Note: the PDK is modified. The flow below ran on ASAP7 with modified .lib files, in which the cells' delays, pin capacitances and power were randomly rescaled. The results are therefore not those of the original ASAP7. The other PDK files (.lef, .gds, wire RC) are unchanged.

--- config.mk ---
export PLATFORM = asap7
export DESIGN_NAME = serial_detect
export DESIGN_NICKNAME = d
export VERILOG_FILES = /design/src/rtl/serial_detect.sv
export SDC_FILE = /design/constraint.sdc
export NUM_CORES = 1
export LEC_CHECK = 0
export BUFFER_PORTS_ARGS = -buffer_cell BUFx2_ASAP7_75t_R
export CAP_MARGIN = 20
export CORE_AREA = 3 3 7.1 7.3
export CORNER = TC
export CTS_CLUSTER_DIAMETER = 40
export DETAILED_ROUTE_END_ITERATION = 10
export DIE_AREA = 0 0 10.1 10.3
export GPL_ROUTABILITY_DRIVEN = 0
export PLACE_DENSITY = 0.63
export SETUP_SLACK_MARGIN = 40.0
export SYNTH_ARGS = -nofsm -noshare
export SYNTH_HDL_FRONTEND = slang
export SYNTH_SLANG_ARGS = --single-unit
export TC_NLDM_LIB_FILES = /design/modified/asap7sc7p5t_AO_RVT_TT_nldm_211120.lib /design/modified/asap7sc7p5t_INVBUF_RVT_TT_nldm_220122.lib /design/modified/asap7sc7p5t_OA_RVT_TT_nldm_211120.lib /design/modified/asap7sc7p5t_SIMPLE_RVT_TT_nldm_211120.lib /design/modified/asap7sc7p5t_SEQ_RVT_TT_nldm_220123.lib
--- constraint.sdc ---
# times in ps, capacitances in fF
create_clock -name clk -period 250 [get_ports clk]
set_clock_uncertainty 10 [all_clocks]
set_input_delay 25 -clock clk [delete_from_list [all_inputs] [get_ports clk]]
set_output_delay 25 -clock clk [all_outputs]
set_load 0.5 [all_outputs]
--- src/rtl/serial_detect.sv ---
// serial_detect: detects the bit pattern 101011 (oldest bit first) on a serial
// input, one bit per clock, including overlapping occurrences. Also keeps the
// last six sampled bits on outData for display/debug.
//
// Handshake: none. x is sampled on every rising edge of clk while rst is high;
// there is no valid/ready qualification and no back-pressure.
module serial_detect (
    input  logic       clk,
    input  logic       rst,
    input  logic       x,
    output logic       z,
    output logic [5:0] outData
);

    // Each state names the longest prefix of 101011 matched so far.
    typedef enum logic [2:0] {
        S0 = 3'd0,  // nothing matched
        S1 = 3'd1,  // "1"
        S2 = 3'd2,  // "10"
        S3 = 3'd3,  // "101"
        S4 = 3'd4,  // "1010"
        S5 = 3'd5,  // "10101"
        S6 = 3'd6   // "101011" -> match
    } state_t;

    // state_q is the FSM state register; checkers can bind to it by name.
    state_t     state_q, state_d;
    logic       z_q;
    logic [5:0] data_q, data_d;

    // Next-state decode; encoding 3'd7 is unused and falls back to S0.
    always_comb begin
        state_d = S0;
        unique case (state_q)
            S0:      state_d = x ? S1 : S0;
            S1:      state_d = x ? S1 : S2;
            S2:      state_d = x ? S3 : S0;
            S3:      state_d = x ? S1 : S4;
            S4:      state_d = x ? S5 : S0;
            S5:      state_d = x ? S6 : S4;
            S6:      state_d = x ? S1 : S2;
            default: state_d = S0;
        endcase
    end

    // Shift the newest bit into the history word at bit 0.
    always_comb begin
        data_d = {data_q[4:0], x};
    end

    // State, detection flag and history registers with synchronous active-low reset.
    always_ff @(posedge clk) begin
        if (!rst) begin
            state_q <= S0;
            z_q     <= 1'b0;
            data_q  <= 6'b000000;
        end else begin
            state_q <= state_d;
            z_q     <= (state_d == S6);
            data_q  <= data_d;
        end
    end

    assign z       = z_q;
    assign outData = data_q;

endmodule

--- asap7_excerpts/config.mk ---
# Excerpt of asap7/config.mk
# A value set with ?= is a default, which the design's own settings replace.
export DONT_USE_CELLS          = *x1p*_ASAP7* *xp*_ASAP7*
export DONT_USE_CELLS          += SDF* ICG*
export MIN_ROUTING_LAYER       ?= M2
export MIN_CLK_ROUTING_LAYER   ?= M4
export MAX_ROUTING_LAYER       ?= M7
--- asap7_excerpts/tech.lef ---
# Excerpt of asap7/lef/asap7_tech_1x_201209.lef
LAYER M2
  TYPE ROUTING ;
  DIRECTION HORIZONTAL ;
  WIDTH 0.018 ;
  PITCH 0.045 0.036 ;
END M2
LAYER M3
  TYPE ROUTING ;
  DIRECTION VERTICAL ;
  PITCH 0.036 ;
  WIDTH 0.018 ;
END M3
LAYER M4
  TYPE ROUTING ;
  DIRECTION HORIZONTAL ;
  PITCH 0.048 ;
  WIDTH 0.024 ;
END M4
LAYER M5
  TYPE ROUTING ;
  DIRECTION VERTICAL ;
  PITCH 0.048 ;
  WIDTH 0.024 ;
END M5
LAYER M6
  TYPE ROUTING ;
  DIRECTION HORIZONTAL ;
  PITCH 0.064 ;
  WIDTH 0.032 ;
END M6
LAYER M7
  TYPE ROUTING ;
  DIRECTION VERTICAL ;
  PITCH 0.064 ;
  WIDTH 0.032 ;
  TYPE ROUTING ;
  DIRECTION VERTICAL ;
END M7
# Excerpt of asap7/lef/asap7sc7p5t_28_R_1x_220121a.lef
SITE asap7sc7p5t
  CLASS CORE ;
  SIZE 0.054 BY 0.270 ;
END asap7sc7p5t
--- asap7_excerpts/setRC.tcl ---
# Excerpt of asap7/setRC.tcl
# kohm/um and fF/um, for estimates until the routed wires are extracted.
set_layer_rc -layer M2 -resistance 4.62311E-02 -capacitance 1.84542E-01
set_layer_rc -layer M3 -resistance 3.63251E-02 -capacitance 1.53955E-01
set_layer_rc -layer M4 -resistance 2.03083E-02 -capacitance 1.89434E-01
set_layer_rc -layer M5 -resistance 1.93005E-02 -capacitance 1.71593E-01
set_layer_rc -layer M6 -resistance 1.18619E-02 -capacitance 1.76146E-01
set_layer_rc -layer M7 -resistance 1.25311E-02 -capacitance 1.47030E-01
set_wire_rc -signal -resistance 3.23151E-02 -capacitance 1.73323E-01
set_wire_rc -clock -resistance 5.13971E-02 -capacitance 1.44549E-01
--- asap7_excerpts/modified/cells.lib ---
/* Modified .lib (not the original ASAP7 values) */
/* Excerpt of the modified library that the flow read. It holds, for a selection of cell families,
   the type with the most instances after synthesis of the first run. It also covers part of the
   worst setup path after synthesis of the first run. Some of that path's arcs have their delay
   table, with only the index points near the path's slews and loads. Of an arc's conditions, only
   those that set its delay on the path are kept. Further tables are examples, with their first few
   index points only. Units and nominal conditions, the same in each file, are given once.
   Everything else is left out. */
/* /design/modified/asap7sc7p5t_INVBUF_RVT_TT_nldm_220122.lib (modified) */
library (asap7sc7p5t_INVBUF_RVT_TT_nldm_211120) {
  delay_model : table_lookup;
  capacitive_load_unit (1,ff);
  leakage_power_unit : "1pW";
  time_unit : "1ps";
  voltage_unit : "1V";
  input_threshold_pct_fall : 50;
  input_threshold_pct_rise : 50;
  nom_voltage : 0.7;
  output_threshold_pct_fall : 50;
  output_threshold_pct_rise : 50;
  slew_lower_threshold_pct_fall : 10;
  slew_lower_threshold_pct_rise : 10;
  slew_upper_threshold_pct_fall : 90;
  slew_upper_threshold_pct_rise : 90;
  lu_table_template (delay_template_7x7_x1) {
    variable_1 : input_net_transition;
    variable_2 : total_output_net_capacitance;
  }
  power_lut_template (power_template_7x7_x1) {
    variable_1 : input_transition_time;
    variable_2 : total_output_net_capacitance;
  }
  cell (BUFx6f_ASAP7_75t_R) {
    area : 0.1458;
    leakage_power () {
      value : 339.696;
    }
    pin (Y) {
      direction : output;
      function : "A";
      max_capacitance : 184.32;
      timing () {
        related_pin : "A";
        timing_sense : positive_unate;
        timing_type : combinational;
        cell_rise (delay_template_7x7_x1) {
          index_1 ("5, 10, 20");
          index_2 ("2.88, 5.76");
          values ( \
            "21.4458, 24.9812", \
            "23.9731, 27.5011", \
            "28.7992, 32.313" \
          );
        }
      }
    }
    pin (A) {
      direction : input;
      capacitance : 1.07055;
      rise_capacitance : 1.0695;
      fall_capacitance : 1.07055;
    }
  }
  cell (INVx1_ASAP7_75t_R) {
    area : 0.04374;
    leakage_power () {
      value : 79.8077;
    }
    pin (Y) {
      direction : output;
      function : "!A";
      max_capacitance : 46.08;
      timing () {
        related_pin : "A";
        timing_sense : negative_unate;
        timing_type : combinational;
        cell_rise (delay_template_7x7_x1) {
          index_1 ("5, 10, 20");
          index_2 ("0.72, 1.44");
          values ( \
            "11.7422, 16.7301", \
            "14.7889, 19.747", \
            "19.7084, 25.9566" \
          );
        }
      }
      internal_power () {
        related_pin : "A";
        rise_power (power_template_7x7_x1) {
          index_1 ("5, 10");
          index_2 ("0.72, 1.44, 2.88");
          values ( \
            "0.11185, 0.114776, 0.116754", \
            "0.106938, 0.109699, 0.110544" \
          );
        }
      }
    }
    pin (A) {
      direction : input;
      capacitance : 0.644725;
      rise_capacitance : 0.644725;
      fall_capacitance : 0.644433;
    }
  }
}
/* /design/modified/asap7sc7p5t_OA_RVT_TT_nldm_211120.lib (modified) */
library (asap7sc7p5t_OA_RVT_TT_nldm_211120) {
  lu_table_template (delay_template_7x7_x1) {
    variable_1 : input_net_transition;
    variable_2 : total_output_net_capacitance;
  }
  cell (OA21x2_ASAP7_75t_R) {
    area : 0.10206;
    leakage_power () {
      value : 279.181;
    }
    pin (Y) {
      direction : output;
      function : "(A1 * B) + (A2 * B)";
      max_capacitance : 92.16;
      timing () {
        related_pin : "A1";
        timing_sense : positive_unate;
        timing_type : combinational;
        cell_rise (delay_template_7x7_x1) {
          index_1 ("5, 10, 20");
          index_2 ("1.44, 2.88");
          values ( \
            "20.8246, 24.4656", \
            "22.3261, 25.9646", \
            "25.5943, 29.1776" \
          );
        }
      }
    }
    pin (A1) {
      direction : input;
      capacitance : 0.477028;
      rise_capacitance : 0.470545;
      fall_capacitance : 0.477028;
    }
    pin (A2) {
      direction : input;
      capacitance : 0.503006;
      rise_capacitance : 0.502175;
      fall_capacitance : 0.503006;
    }
    pin (B) {
      direction : input;
      capacitance : 0.492482;
      rise_capacitance : 0.492482;
      fall_capacitance : 0.485995;
    }
  }
}
/* /design/modified/asap7sc7p5t_SIMPLE_RVT_TT_nldm_211120.lib (modified) */
library (asap7sc7p5t_SIMPLE_RVT_TT_nldm_211120) {
  lu_table_template (delay_template_7x7_x1) {
    variable_1 : input_net_transition;
    variable_2 : total_output_net_capacitance;
  }
  power_lut_template (power_template_7x7_x1) {
    variable_1 : input_transition_time;
    variable_2 : total_output_net_capacitance;
  }
  cell (AND2x2_ASAP7_75t_R) {
    area : 0.08748;
    leakage_power () {
      value : 211.198;
    }
    pin (Y) {
      direction : output;
      function : "(A * B)";
      max_capacitance : 92.16;
      internal_power () {
        related_pin : "B";
        rise_power (power_template_7x7_x1) {
          index_1 ("5, 10");
          index_2 ("1.44, 2.88");
          values ( \
            "0.120817, 0.126287", \
            "0.118483, 0.123893" \
          );
        }
      }
    }
    pin (A) {
      direction : input;
      capacitance : 0.45916;
      rise_capacitance : 0.45916;
      fall_capacitance : 0.446598;
    }
    pin (B) {
      direction : input;
      capacitance : 0.500006;
      rise_capacitance : 0.499724;
      fall_capacitance : 0.500006;
    }
  }
  cell (AND3x1_ASAP7_75t_R) {
    area : 0.08748;
    pin (Y) {
      direction : output;
      function : "(A * B * C)";
      max_capacitance : 46.08;
      timing () {
        related_pin : "C";
        timing_sense : positive_unate;
        timing_type : combinational;
        cell_rise (delay_template_7x7_x1) {
          index_1 ("20, 40");
          index_2 ("0.72, 1.44");
          values ( \
            "37.2312, 42.5687", \
            "41.3809, 46.8494" \
          );
        }
      }
    }
    pin (A) {
      direction : input;
      capacitance : 0.560267;
      rise_capacitance : 0.559647;
      fall_capacitance : 0.560267;
    }
    pin (B) {
      direction : input;
      capacitance : 0.525364;
      rise_capacitance : 0.525364;
      fall_capacitance : 0.514046;
    }
    pin (C) {
      direction : input;
      capacitance : 0.524675;
      rise_capacitance : 0.524675;
      fall_capacitance : 0.512313;
    }
  }
  cell (NOR3x1_ASAP7_75t_R) {
    area : 0.16038;
    leakage_power () {
      value : 89.0017;
    }
    pin (Y) {
      direction : output;
      function : "(!A * !B * !C)";
      max_capacitance : 46.08;
      timing () {
        related_pin : "A";
        timing_sense : negative_unate;
        timing_type : combinational;
        cell_rise (delay_template_7x7_x1) {
          index_1 ("5, 10, 20");
          index_2 ("0.72, 1.44");
          values ( \
            "15.5777, 20.6569", \
            "17.8672, 23.0872", \
            "21.9417, 27.9448" \
          );
        }
      }
    }
    pin (A) {
      direction : input;
      capacitance : 1.43427;
      rise_capacitance : 1.43427;
      fall_capacitance : 1.43091;
    }
    pin (B) {
      direction : input;
      capacitance : 1.39325;
      rise_capacitance : 1.3374;
      fall_capacitance : 1.39325;
    }
    pin (C) {
      direction : input;
      capacitance : 1.34637;
      rise_capacitance : 1.28462;
      fall_capacitance : 1.34637;
    }
  }
  cell (XOR2x1_ASAP7_75t_R) {
    area : 0.17496;
    leakage_power () {
      value : 225.109;
    }
    pin (Y) {
      direction : output;
      function : "(A * !B) + (!A * B)";
      max_capacitance : 46.08;
      timing () {
        related_pin : "A";
        timing_sense : positive_unate;
        timing_type : combinational;
        when : "!B";
        cell_rise (delay_template_7x7_x1) {
          index_1 ("20, 40, 80");
          index_2 ("1.44, 2.88");
          values ( \
            "35.9991, 44.3942", \
            "42.6755, 51.0569", \
            "51.7448, 60.0157" \
          );
        }
      }
    }
    pin (A) {
      direction : input;
      capacitance : 1.6709;
      rise_capacitance : 1.6709;
      fall_capacitance : 1.65306;
    }
    pin (B) {
      direction : input;
      capacitance : 1.67484;
      rise_capacitance : 1.67484;
      fall_capacitance : 1.62888;
    }
  }
}
/* /design/modified/asap7sc7p5t_SEQ_RVT_TT_nldm_220123.lib (modified) */
library (asap7sc7p5t_SEQ_RVT_TT_nldm_220123) {
  lu_table_template (delay_template_7x7) {
    variable_1 : input_net_transition;
    variable_2 : total_output_net_capacitance;
  }
  power_lut_template (passive_power_template_7x1) {
    variable_1 : input_transition_time;
  }
  cell (DFFHQNx1_ASAP7_75t_R) {
    area : 0.2916;
    leakage_power () {
      value : 268.792;
    }
    pin (QN) {
      direction : output;
      function : "IQN";
      max_capacitance : 46.08;
      timing () {
        related_pin : "CLK";
        timing_sense : non_unate;
        timing_type : rising_edge;
        cell_rise (delay_template_7x7) {
          index_1 ("5, 10, 20");
          index_2 ("2.88, 5.76, 11.52");
          values ( \
            "59.098, 72.2725, 95.6708", \
            "60.8135, 73.9863, 97.3847", \
            "64.0397, 77.2136, 100.612" \
          );
        }
      }
    }
    pin (CLK) {
      direction : input;
      capacitance : 0.465241;
      rise_capacitance : 0.464978;
      fall_capacitance : 0.465241;
      internal_power () {
        when : "(!D * !QN)";
        fall_power (passive_power_template_7x1) {
          index_1 ("5, 10");
          values ( \
            "0.476285, 0.473436" \
          );
        }
      }
    }
    pin (D) {
      direction : input;
      capacitance : 0.547646;
      rise_capacitance : 0.547646;
      fall_capacitance : 0.544592;
    }
    ff (IQN,IQNN) {
      clocked_on : "CLK";
      next_state : "!D";
    }
  }
}
Results with the modified .lib:
# Word level (Yosys, flattened, before mapping)
# Cells that the tools add are included.
dict set report op_classes {
  reduce_logical 2
  eq_ne 7
  mux 7
}
# operator n
set ops {}
lappend ops {{$pmux W3 S6} 1}
lappend ops {{$eq A3 B3 Y1 const B} 4}
lappend ops {{$eq A3 B2 Y1 const B} 2}
lappend ops {{$mux W2} 3}
lappend ops {{$mux W3} 2}
lappend ops {{$eq A3 B1 Y1 const B} 1}
lappend ops {{$logic_not A3 Y1} 1}
lappend ops {{$reduce_or A2 Y1} 1}
lappend ops {{$mux W1} 1}
dict set report word_totals {
  in_bits 3
  ff_bits 10
}

# Longest topological paths before layout
# Gate-level depths: netlist of the first run.
dict set report logic_depth {
  ltp_word 4
  mapped_depth 3
  ltp_nobuf 3
}

# Worst setup path after synthesis of the first run
# No wires, ideal clock.
dict set report synth_timing {
  path_type {register -> register}
  startpoint {register state_q[2]}
  endpoint {register state_q[1]}
  path_buffers 0
  stages_incl_launch_ff 4
  slack_ps 55.8
  arrival_time_ps 166.3
  t_required_ps 222.1
  setup_time_ps 17.9
  path_cell_list {DFFHQNx1 > XOR2x1 > AND3x1 > OA21x2}
}
dict set report synth_via {
  elab_chain_len 3
  word_cells_on_any_way 9
  cone_classes {6 x eq/ne; 1 x mux; 2 x reduce/logical}
}
# item line
set synth_lines {}
lappend synth_lines {{start: declaration} 27} ;# state_t state_q, state_d;
lappend synth_lines {{start signal: assignment} 58} ;# state_q <= state_d;
lappend synth_lines {{$eq A3 B3 Y1 / $eq A3 B1 Y1 (equally long branches)} 34} ;# unique case (state_q)
lappend synth_lines {{$reduce_or A2 Y1 (no source line)} n/a}
lappend synth_lines {{$pmux W3 S6 (*)} 34}
# Mark *: on every way between the ends. The rest lies on a longest branch, timed or not.
# A chain may end at the register's enable or synchronous reset.

# Final worst setup path of the first run
# Same ends and word-level chain as after synthesis.

# The excerpt's cells in the synthesized netlist of the first run
# lib_cell n total_area_um2
set synth_cell_usage {}
lappend synth_cell_usage {INVx1 11 0.481}
lappend synth_cell_usage {DFFHQNx1 10 2.916}
lappend synth_cell_usage {AND2x2 5 0.437}
lappend synth_cell_usage {OA21x2 3 0.306}
lappend synth_cell_usage {XOR2x1 1 0.175}
lappend synth_cell_usage {NOR3x1 1 0.160}
lappend synth_cell_usage {BUFx6f 1 0.146}
lappend synth_cell_usage {AND3x1 1 0.087}
lappend synth_cell_usage {{types not in the excerpt (4)} 4 0.481}
lappend synth_cell_usage {total 37 5.190}

# Slew, load and delay along the worst setup path after synthesis of the first run
# No wires, ideal clock.
dict set report synth_launch {
  path_type {register -> register}
  launch_clock_arrival_ps 0.0
}
# lib_cell pins edges input_transition_ps fanout output_load_fF cell_delay_ps
set synth_path_arcs {}
lappend synth_path_arcs {DFFHQNx1 CLK->QN rise->rise 0.0 4 3.35 59.5}
lappend synth_path_arcs {XOR2x1 A->Y rise->rise 40.6 2 1.81 45.0}
lappend synth_path_arcs {AND3x1 C->Y rise->rise 39.5 1 0.47 39.4}
lappend synth_path_arcs {OA21x2 A1->Y rise->rise 17.0 1 0.55 22.4}
dict set report synth_capture {
  arrival_time_ps 166.3
  t_required_ps 222.1
  slack_ps 55.8
}

Results with the modified .lib:
==> results.md, run 1 <==
* Outcome: completed
* Core box area at 16.4 µm²
* Crit. End Element: register
* RSZ-0062 raised after global routing: no
* Power consumption at roughly 0.081 mW
* Max Cap Viol at 0
* Root Buffer: BUFx2
* Clk buf depth at 2
* Io pins at 10
* # Post-CTS Setup Buffers at 0
* CP Data Arrival Time at roughly 240 ps
* Critical path class: register to register
* Worst skew pair latency at 58 ps
* CP max-delay cell: DFFHQNx1
* Port Buf Inserts at 9
* Initial DRC Count at 5
* F_max at 4930 MHz
* Final TNS setup at 0 ps
* Final nets at between 50 and 60
* Synthesized area at 5.19 µm²
* Share of cells above drive strength 1 at 52.0%
* Full die area at 104 µm²
* Most frequent cells in the layout: BUFx2 (13), INVx1 (10), DFFHQNx1 (10), AND2x2 (5), OA21x2 (3)
* Slew Limit Headroom at 79.8%
* Final min period at between 200 and 250 ps
* Net switching power at ~0.019 mW
* Area grow syn2layout at 34.8%
* Vias at approximately 290
* WL per Instance at 1.04 µm
* Clock power frac at 43.5%
* CTS tree: done
* Hold Crit Class: input port to register
* WP data required at 287 ps
* Post-route ant nets at 0
* Pwr dens at 11600 nW/µm²
* DIE WIDTH at 10.1 µm
* Initial DRT Pass Iterations at 2
* Crit-path max FO at 4
* # diodes at 0
* Starting Density at 31.6%
* # H-tree levels at 1
* Post-synthesis sequential area ratio at 56.2%
* Largest delay share family, worst path: flip-flops
* Detail Placement HPWL at 70.9 µm
* Max Slew Vio Count at 0
* Rows at 15
* Vias in the first global route at between 200 and 300
* Most common cell after layout, fill and taps aside: BUFx2
* # clock sinks at 10
* Int Power at 0.0624 mW
* Critical path startpoint category: register
* Main combinational cell family by area after synthesis: simple AND/OR/NAND/NOR gates
* Yosys reg bits at 10
* Gate power share at 6.5%
* Remaining DRCs at 0
* VDD IR max at 2560 µV
* WP buf/inv at 0
* Register share of total power at roughly 50%
* Mean Syn Cell Area at 0.140 µm²
* Hold Fails Final Rpt at 0
* Netlist cell types at 12
* Clock-pin transition on the worst setup and hold timing paths at 28 ps
* Worst slew pin tran at 64.6 ps
* XOR/XNOR share of the synthesized area at 3.37%
* Leakage at a little over 7 nW
* Adder-Cell Fraction of Synth Area at 0%
* Final Setup Violations at 0
* Syn Inst Count at 37
* Yosys warnings at 1
* TritonCTS buffer count at 3
* WL final at around 83 µm
* GRT Total Usage at 1.09%
* Largest net degree at the start of global routing at 9
* Routed vias/inst at 3.61
* Switching part of the total power at 23.1%
* Compound-Gate Fraction of Synth Area at 8.15%
* GRT overflow at 0
* Post-synthesis simple-gate area fraction at 20.2%
* Crit path cell chain: XOR2x1, AND3x1, OA21x2
* Fin crit share at 81.1%
* Die Span Y at between 10 and 15 µm
* Crit-path max cell delay at 71 ps
* Synthesized net count at 40
* First-pass GRT wire length at 132 µm
## power by group through the flow
stage	logic (mW)	clock network [mW]	registers, mW
after floorplan	0.00370	0	0.0422
after detailed placement	0.00513	0	0.0422
after CTS	0.00540	0.0361	0.0405
after global routing	0.00575	0.0376	0.0406
after global placement	0.00509	0	0.0422
final	0.00528	0.0353	0.0405
## synthesized netlist by cell type
master | number | area [µm²]
AND4x1 | 1 | 0.102
INVx1 | 11 | 0.481
DFFHQNx1 | 10 | 2.92
AND4x2 | 1 | 0.117
BUFx6f | 1 | 0.146
AND3x1 | 1 | 0.0875
AND2x4 | 1 | 0.146
AND2x2 | 5 | 0.437
OA21x2 | 3 | 0.306
XOR2x1 | 1 | 0.175
NOR3x1 | 1 | 0.160
OA211x2 | 1 | 0.117
## area by class of cell
class	count	area (µm²)
inverters	11	0.496
flip-flops and latches	10	2.92
well taps	30	0.875
multi-input cells	15	1.65
fillers	84	9.40
repair buffers	10	0.729
clock buffers	4	0.335
## metal layers
| layer | routed length [µm] | GRT usage (%) | share of wire (%) | vias up |
|---|---|---|---|---|
| M1 | - | - | - | 133 |
| M2 | 41 | 2.51 | 49 | 136 |
| M3 | 25 | 1.13 | 30 | 14 |
| M4 | 10 | 1.22 | 12 | 6 |
| M5 | 5 | 0.760 | 6.0 | 0 |
| M6 | 0 | 0 | 0 | 0 |
| M7 | 0 | 0 | 0 | - |
## final timing paths
path / from / slack [ps] / to / depth (start not counted)
setup reg to reg: state_q[2] / 47 / state_q[1] / 3
setup / recovery: state_q[2] / 47 / state_q[1] / 3
hold / removal: x / 9 / outData[0] / 2
hold reg to reg: state_q[0] / 50 / state_q[0] / 1
## cells by family after synthesis
kind of cell	count (synthesis)
buffers and inverters	12
flip-flops	10
XOR/XNOR	1
AO/OA/AOI/OAI	4
AND/OR/NAND/NOR	10
## flip-flops by register name (all words and copies together), names as in the netlist
signal	count
outData	6
state_q	3
z	1
## repair_timing
action | CTS | global route
gates resized for setup | 0 | 1
setup endpoints to repair | 0 | 2
hold buffers | 1 | 0
hold endpoints to repair | 2 | 0
## per-stage QoR
stage	setup WS, ps	cells	area (µm²)	hold slack [ps]	utilization (%)
6_report	47.4	80	7.00	8.53	42.7
5_1_grt	40.1	80	7.00	8.43	42.7
3_3_place_gp	49.2	75	6.58	50.7	40.1
3_5_place_dp	49.5	75	6.58	50.6	40.1
2_1_floorplan	55.8	37	5.19	29.2	-
4_1_cts	45.8	80	6.98	6.25	42.6
No activity file was read; power rests on OpenSTA's default activity.
==> run 2, diff against run 1 <==
==> constraint.sdc (replaced) <==
# times in ps, capacitances in fF
create_clock -name clk -period 200 [get_ports clk]
set_clock_uncertainty 10 [all_clocks]
set_input_delay 20 -clock clk [delete_from_list [all_inputs] [get_ports clk]]
set_output_delay 20 -clock clk [all_outputs]
set_load 0.5 [all_outputs]
Results with the modified .lib:
==> run 2 against run 1 <==
The flow now finishes with violations (setup timing). Routed wire length increased by 19%. Sequential power increased by 26%. Via count increased by 14%. First-iteration DRC count decreased by 60%. Final cell count increased by 8.8%. Clock power increased by 27%. Combinational power increased by 76%. Flip-flop and latch count unchanged. Final area increased by 12%. Largest cell class unchanged. Largest power group unchanged.
==> results.md, run 2 (synthesized netlist as in run 1, its figures left out) <==
* # clock sinks at 10 (unchanged)
* Initial DRT Pass Iterations at 2 (unchanged)
* WL per Instance at 1.14 µm (+9.7%)
* TritonCTS buffer count at 3 (unchanged)
* GRT overflow at 0 (unchanged)
* Crit-path max FO at 3 (-1)
* Initial DRC Count at 2 (-3)
* Max reg flops at 6 (unchanged)
* Full die area at 104 µm² (unchanged)
* Hold Crit Endpoint: state_q[0]
* Setup crit start: state_q[2]
* Int Power at 0.0801 mW (+28%)
* Crit. End Element: register
* GRT Total Usage at 1.28% (+0.19 points)
* Clock-pin transition on the worst setup and hold timing paths at 28 ps (about the same)
* Clk buf depth at 2 (unchanged)
* Port Buf Inserts at 9 (unchanged)
* Pwr dens at 13400 nW/µm² (+16%)
* CTS tree: done
* RR Startpoint: state_q[2]
* Largest net degree at the start of global routing at 8 (-1)
* Violated checks: setup timing
* Register share of total power at 48.5% (-1.5 points)
* Gate power share at 8.9% (+2.4 points)
* Detail Placement HPWL at 76.2 µm (+7.5%)
* DIE WIDTH at 10.1 µm (unchanged)
* Vias in the first global route at 334 (+12%)
* WP data required at 238 ps (-49 ps)
* Reg2reg setup slack at -0.9 ps (-48 ps)
* Fillers at 85 (+1.2%)
* Max Slew Vio Count at 0 (unchanged)
* Critical R2R Capture: state_q[1]
* Worst slew pin tran at 44.1 ps (-20.5 ps)
* First-pass GRT wire length at 152 µm (+15%)
* Leakage at 8.84 nW (+24%)
* VDD IR max at 3240 µV (+27%)
* Final Setup Violations at 1 (+1)
* Post-route ant nets at 0 (unchanged)
* Worst-case reg-to-reg path depth at 3 (unchanged)
* Switching part of the total power at 23.7% (+0.63 points)
* Root Buffer: BUFx2
* Clock power frac at 42.7% (-0.8 points)
* # diodes at 0 (unchanged)
* Hold wc startpoint: x
* Critical path startpoint category: register
* WL M4 at 16 µm (+60%)
* Most frequent cells in the layout: BUFx3 (13), DFFHQNx1 (10), INVx2 (7), BUFx2 (7), AND2x2 (5)
* Routed vias/inst at 3.78 (+4.7%)
* DP Area at 6.68 µm² (+1.6%)
* Final min period at 201 ps (-1.74 ps)
* Slew Limit Headroom at 86.2% (+6.4 points)
* Net switching power at 0.0249 mW (+33%)
* Share of cells above drive strength 1 at 70.2% (+18 points)
* Critical path class: register to register
* Outcome: complete, but fails checks
* Hold Fails Final Rpt at 0 (unchanged)
* Io pins at 10 (unchanged)
* Fin crit share at 100% (+19 points)
* Design area at 7.81 µm² (+12%)
* Hold Crit Class: input port to register
* CP Data Arrival Time at 239 ps (about the same)
* Vias at 329 (+14%)
* Wl on M2 at 38 µm (-7.3%)
* Area grow syn2layout at 50.6%
* Final TNS setup at -0.905 ps (-0.905 ps)
* Most common cell after layout, fill and taps aside: BUFx3
* Max Cap Viol at 0 (unchanged)
* Remaining DRCs at 0 (unchanged)
* RSZ-0062 raised after global routing: yes
* Final nets at 61 (+13%)
* WL final at 99 µm (+19%)
* Starting Density at 31.6% (unchanged)
* Routed M3 length at 39 µm (+56%)
* Rows at 15 (unchanged)
* Worst skew pair latency at 58 ps (about the same)
* Die Span Y at 10.3 µm (unchanged)
* F_max at 4980 MHz (+0.87%)
* # H-tree levels at 1 (unchanged)
* Worst Slack Setup Final at -0.905 ps (-48.3 ps)
* WHS Path Cells at 3 (+1)
* Core box area at 16.4 µm² (unchanged)
[run 2: changes by cell type in the layout (fill, tap and decap cells not counted)]
cell and delta:
INVx1 -7, INVx2 +6, BUFx2 -6, BUFx3 +13, INVx3 +1
[run 2: layout make-up]
type                    instances  area, µm²  share of cell area (%)
clock buffers                   4      0.335                    4.29
multi-input cells              15       1.65                    21.1
well taps                      30      0.875                    11.2
flip-flops and latches         10       2.92                    37.3
repair buffers                 17       1.43                    18.3
inverters                      11      0.612                    7.84
[run 2: worst max path at each step]
| stage | depth (start not counted) | end | slack [ps] |
|---|---|---|---|
| 2_1_floorplan | 3 | state_q[1] | 7 |
| 3_3_place_gp | 3 | state_q[1] | 5 |
| 3_5_place_dp | 3 | state_q[1] | 3 |
| 4_1_cts | 3 | state_q[1] | 2 |
| 5_1_grt | 3 | state_q[1] | -4 |
| 6_report | 3 | state_q[1] | -0.9 |
[run 2: through the flow]
step | power, mW | instances | util (%) | setup slack (ps) | hold WS, ps
2_1_floorplan | 0.0574 | 37 | - | 7.37 | 24.2
3_3_place_gp | 0.0596 | 76 | 40.7 | 5.42 | 53.5
3_5_place_dp | 0.0598 | 76 | 40.7 | 3.14 | 53.8
4_1_cts | 0.106 | 86 | 46.8 | 2.19 | 14.4
5_1_grt | 0.109 | 87 | 47.6 | -4.28 | 14.7
6_report | 0.105 | 87 | 47.6 | -0.905 | 15.7
[run 2: power groups by stage]
stage	registers (mW)	clock network, mW	logic (mW)
global placement	0.0528	0	0.00682
global route	0.0509	0.0481	0.00990
detailed placement	0.0529	0	0.00691
floorplan	0.0528	0	0.00464
CTS	0.0508	0.0458	0.00922
finish	0.0509	0.0448	0.00931
[run 2: critical path, stage by stage (launching register included)]
cell,delay (ps)
DFFHQNx1,70
XOR2x1,47
AND3x1,41
OA21x2,23
[run 2: per-layer routing]
| layer | vias up | track usage [%] | part of all wire, % |
|---|---|---|---|
| M1 | 148 | - | - |
| M3 | 13 | 1.82 | 39 |
| M5 | 0 | 0.646 | 5.1 |
| M7 | - | 0 | 0 |
| M2 | 164 | 2.31 | 38 |
| M6 | 0 | 0 | 0 |
| M4 | 4 | 1.77 | 16 |
[run 2: repair_timing]
action	4_1_cts	5_1_grt
endpoints found under the hold margin	1	0
setup buffers	4	1
gates resized for setup	11	4
hold buffers	2	0
endpoints found under the setup margin	10	10
pin swaps	0	1
==> run 3, diff against run 2 <==
==> constraint.sdc (replaced) <==
# times in ps, capacitances in fF
create_clock -name clk -period 200 [get_ports clk]
set_clock_uncertainty 10 [all_clocks]
set_input_delay 0 -clock clk [delete_from_list [all_inputs] [get_ports clk]]
set_output_delay 0 -clock clk [all_outputs]
set_load 0.5 [all_outputs]
Results with the modified .lib:
==> run 3 against run 2 <==
The flow now finishes without violations. Count of clock-buffer cells in the layout did not move. Via count fell by 8.8%. Largest power group unchanged. Flip-flop and latch count did not move.
==> results.md, run 3 (synthesized netlist as in run 1, its figures left out) <==
* Port Buf Inserts at 9 (unchanged)
* Die Span Y at 10.3 µm (unchanged)
* VDD IR max at 3050 µV (-6.0%)
* Starting Density at 31.6% (unchanged)
* RSZ-0062 raised after global routing: yes
* Routed vias/inst at 3.61 (-4.4%)
* Hold Crit Class: input port to register
* Most frequent cells in the layout: DFFHQNx1 (10), BUFx2 (8), BUFx3 (8), INVx2 (6), AND2x2 (5)
* Rows at 15 (unchanged)
* Outcome: completed
* WL M4 at 15 µm (-6.3%)
* Full die area at 104 µm² (unchanged)
* F_max at 5010 MHz (+0.62%)
* Post-route ant nets at 0 (unchanged)
* Detail Placement HPWL at 76.2 µm (unchanged)
* Net switching power at 0.0243 mW (-2.4%)
* GRT Total Usage at 1.28% (-0.0068 points)
* Root Buffer: BUFx2
* Largest delay share family, worst path: flip-flops
* Vias in the first global route at 349 (+4.5%)
* DP Area at 6.59 µm² (-1.3%)
* Fin crit share at 99.8% (-0.62 points)
* Register share of total power at 49.4% (+0.9 points)
* Wl on M2 at 38 µm (unchanged)
* CP Data Arrival Time at 238 ps (about the same)
* Initial DRC Count at 35 (+33)
* Final min period at 200 ps (-1.24 ps)
* Critical path startpoint category: register
* Max reg flops at 6 (unchanged)
* Clock power frac at 43.1% (+0.4 points)
* Area grow syn2layout at 43.3%
* Final TNS setup at 0 ps (+0.905 ps)
* TritonCTS buffer count at 3 (unchanged)
* # clock sinks at 10 (unchanged)
* Critical path class: register to register
* # diodes at 0 (unchanged)
* Int Power at 0.0790 mW (-1.3%)
* Max Cap Viol at 0 (unchanged)
* Design area at 7.44 µm² (-4.9%)
* DIE WIDTH at 10.1 µm (unchanged)
* # H-tree levels at 1 (unchanged)
* Clk buf depth at 2 (unchanged)
* Final Setup Violations at 0 (-1)
* GRT overflow at 0 (unchanged)
* Max Slew Vio Count at 0 (unchanged)
* WP data required at 238 ps (about the same)
* WP buf/inv at 0 (unchanged)
* Clock-pin transition on the worst setup and hold timing paths at 29 ps (about the same)
* First-pass GRT wire length at 159 µm (+4.6%)
* Largest net degree at the start of global routing at 8 (unchanged)
* Crit path cell chain: XOR2x1, AND3x1, OA21x2
* Crit. End Element: register
* Switching part of the total power at 23.5% (-0.21 points)
* Share of cells above drive strength 1 at 66.0% (-4.1 points)
* Worst slew pin tran at 45.5 ps (+1.41 ps)
* WL per Instance at 1.07 µm (-5.8%)
* Hold Fails Final Rpt at 0 (unchanged)
* Io pins at 10 (unchanged)
* Top layer reached by signal wires: M5
* Crit-path max cell delay at 70 ps (about the same)
* CTS tree: done
* Gate power share at 7.5% (-1.4 points)
* Routed M3 length at 31 µm (-21%)
* Slew Limit Headroom at 85.8% (-0.44 points)
* Final nets at 57 (-6.6%)
* Core box area at 16.4 µm² (unchanged)
* Fillers at 90 (+5.9%)
* Worst skew pair latency at 58 ps (about the same)
* WL final at 89 µm (-10%)
* Remaining DRCs at 0 (unchanged)
* Leakage at 8.17 nW (-7.7%)
* CP max-delay cell: DFFHQNx1
* Pwr dens at 13900 nW/µm² (+3.4%)
* Crit-path max FO at 4 (+1)
* Initial DRT Pass Iterations at 2 (unchanged)
* Most common cell after layout, fill and taps aside: DFFHQNx1
* Vias at 300 (-8.8%)
## run 3: changes by cell type in the layout (fill, tap and decap cells not counted)
cell / before / now
INVx1: 3 / 4
BUFx3: 13 / 8
BUFx2: 7 / 8
INVx2: 7 / 6
## run 3: what timing repair did
item | 4_1_cts | 5_1_grt
resized for setup | 12 | 2
setup endpoints to repair | 10 | 10
endpoints found under the hold margin | 9 | 0
pin swaps | 0 | 2
hold buffers | 3 | 0
setup buffers | 0 | 1
## run 3: worst paths after layout
path | startpoint | to | slack (ps) | depth (start not counted)
max | state_q[2] | state_q[1] | 0.3 | 3
min | rst | outData[3] | 3 | 3
max reg2reg | state_q[2] | state_q[1] | 0.3 | 3
min reg2reg | state_q[0] | state_q[0] | 59 | 1
## run 3: worst min-delay path, delay by kind of cell
kind                   cells  cell delay (ps)
AND/OR/NAND/NOR            1               33
buffers and inverters      2               55
## run 3: per-stage QoR
| stage | instances | total power [mW] | worst slack, ps | hold slack [ps] | utilization, % |
|---|---|---|---|---|---|
| floorplan | 37 | 0.0574 | 7.37 | 4.16 | - |
| global placement | 75 | 0.0592 | 5.25 | 33.8 | 40.2 |
| detailed placement | 75 | 0.0594 | 0.307 | 34.3 | 40.2 |
| CTS | 82 | 0.104 | -0.275 | 4.26 | 44.6 |
| global route | 83 | 0.107 | -7.52 | 4.44 | 45.3 |
| finish | 83 | 0.103 | 0.331 | 2.97 | 45.3 |
## run 3: area by class of cell
type                       instances  area (µm²)  area share (%)
sequential                        10        2.92            39.2
multi-input combinational         15        1.65            22.2
inverter                          11       0.598            8.04
tap                               30       0.875            11.8
clock buffer                       4       0.335            4.51
timing repair buffer              13        1.06            14.3
## run 3: metal layers
metal / global-route usage (%) / vias to the layer above
M7: 0 / -
M6: 0 / 0
M5: 0.760 / 0
M4: 1.38 / 2
M3: 1.65 / 12
M2: 2.71 / 146
M1: - / 140
## run 3: power by group through the flow
| stage | Clock, mW | Combinational (mW) | Sequential [mW] |
|---|---|---|---|
| after CTS | 0.0452 | 0.00790 | 0.0509 |
| after detailed placement | 0 | 0.00650 | 0.0529 |
| after global routing | 0.0477 | 0.00844 | 0.0511 |
| after floorplan | 0 | 0.00464 | 0.0528 |
| final | 0.0445 | 0.00779 | 0.0510 |
| after global placement | 0 | 0.00639 | 0.0528 |
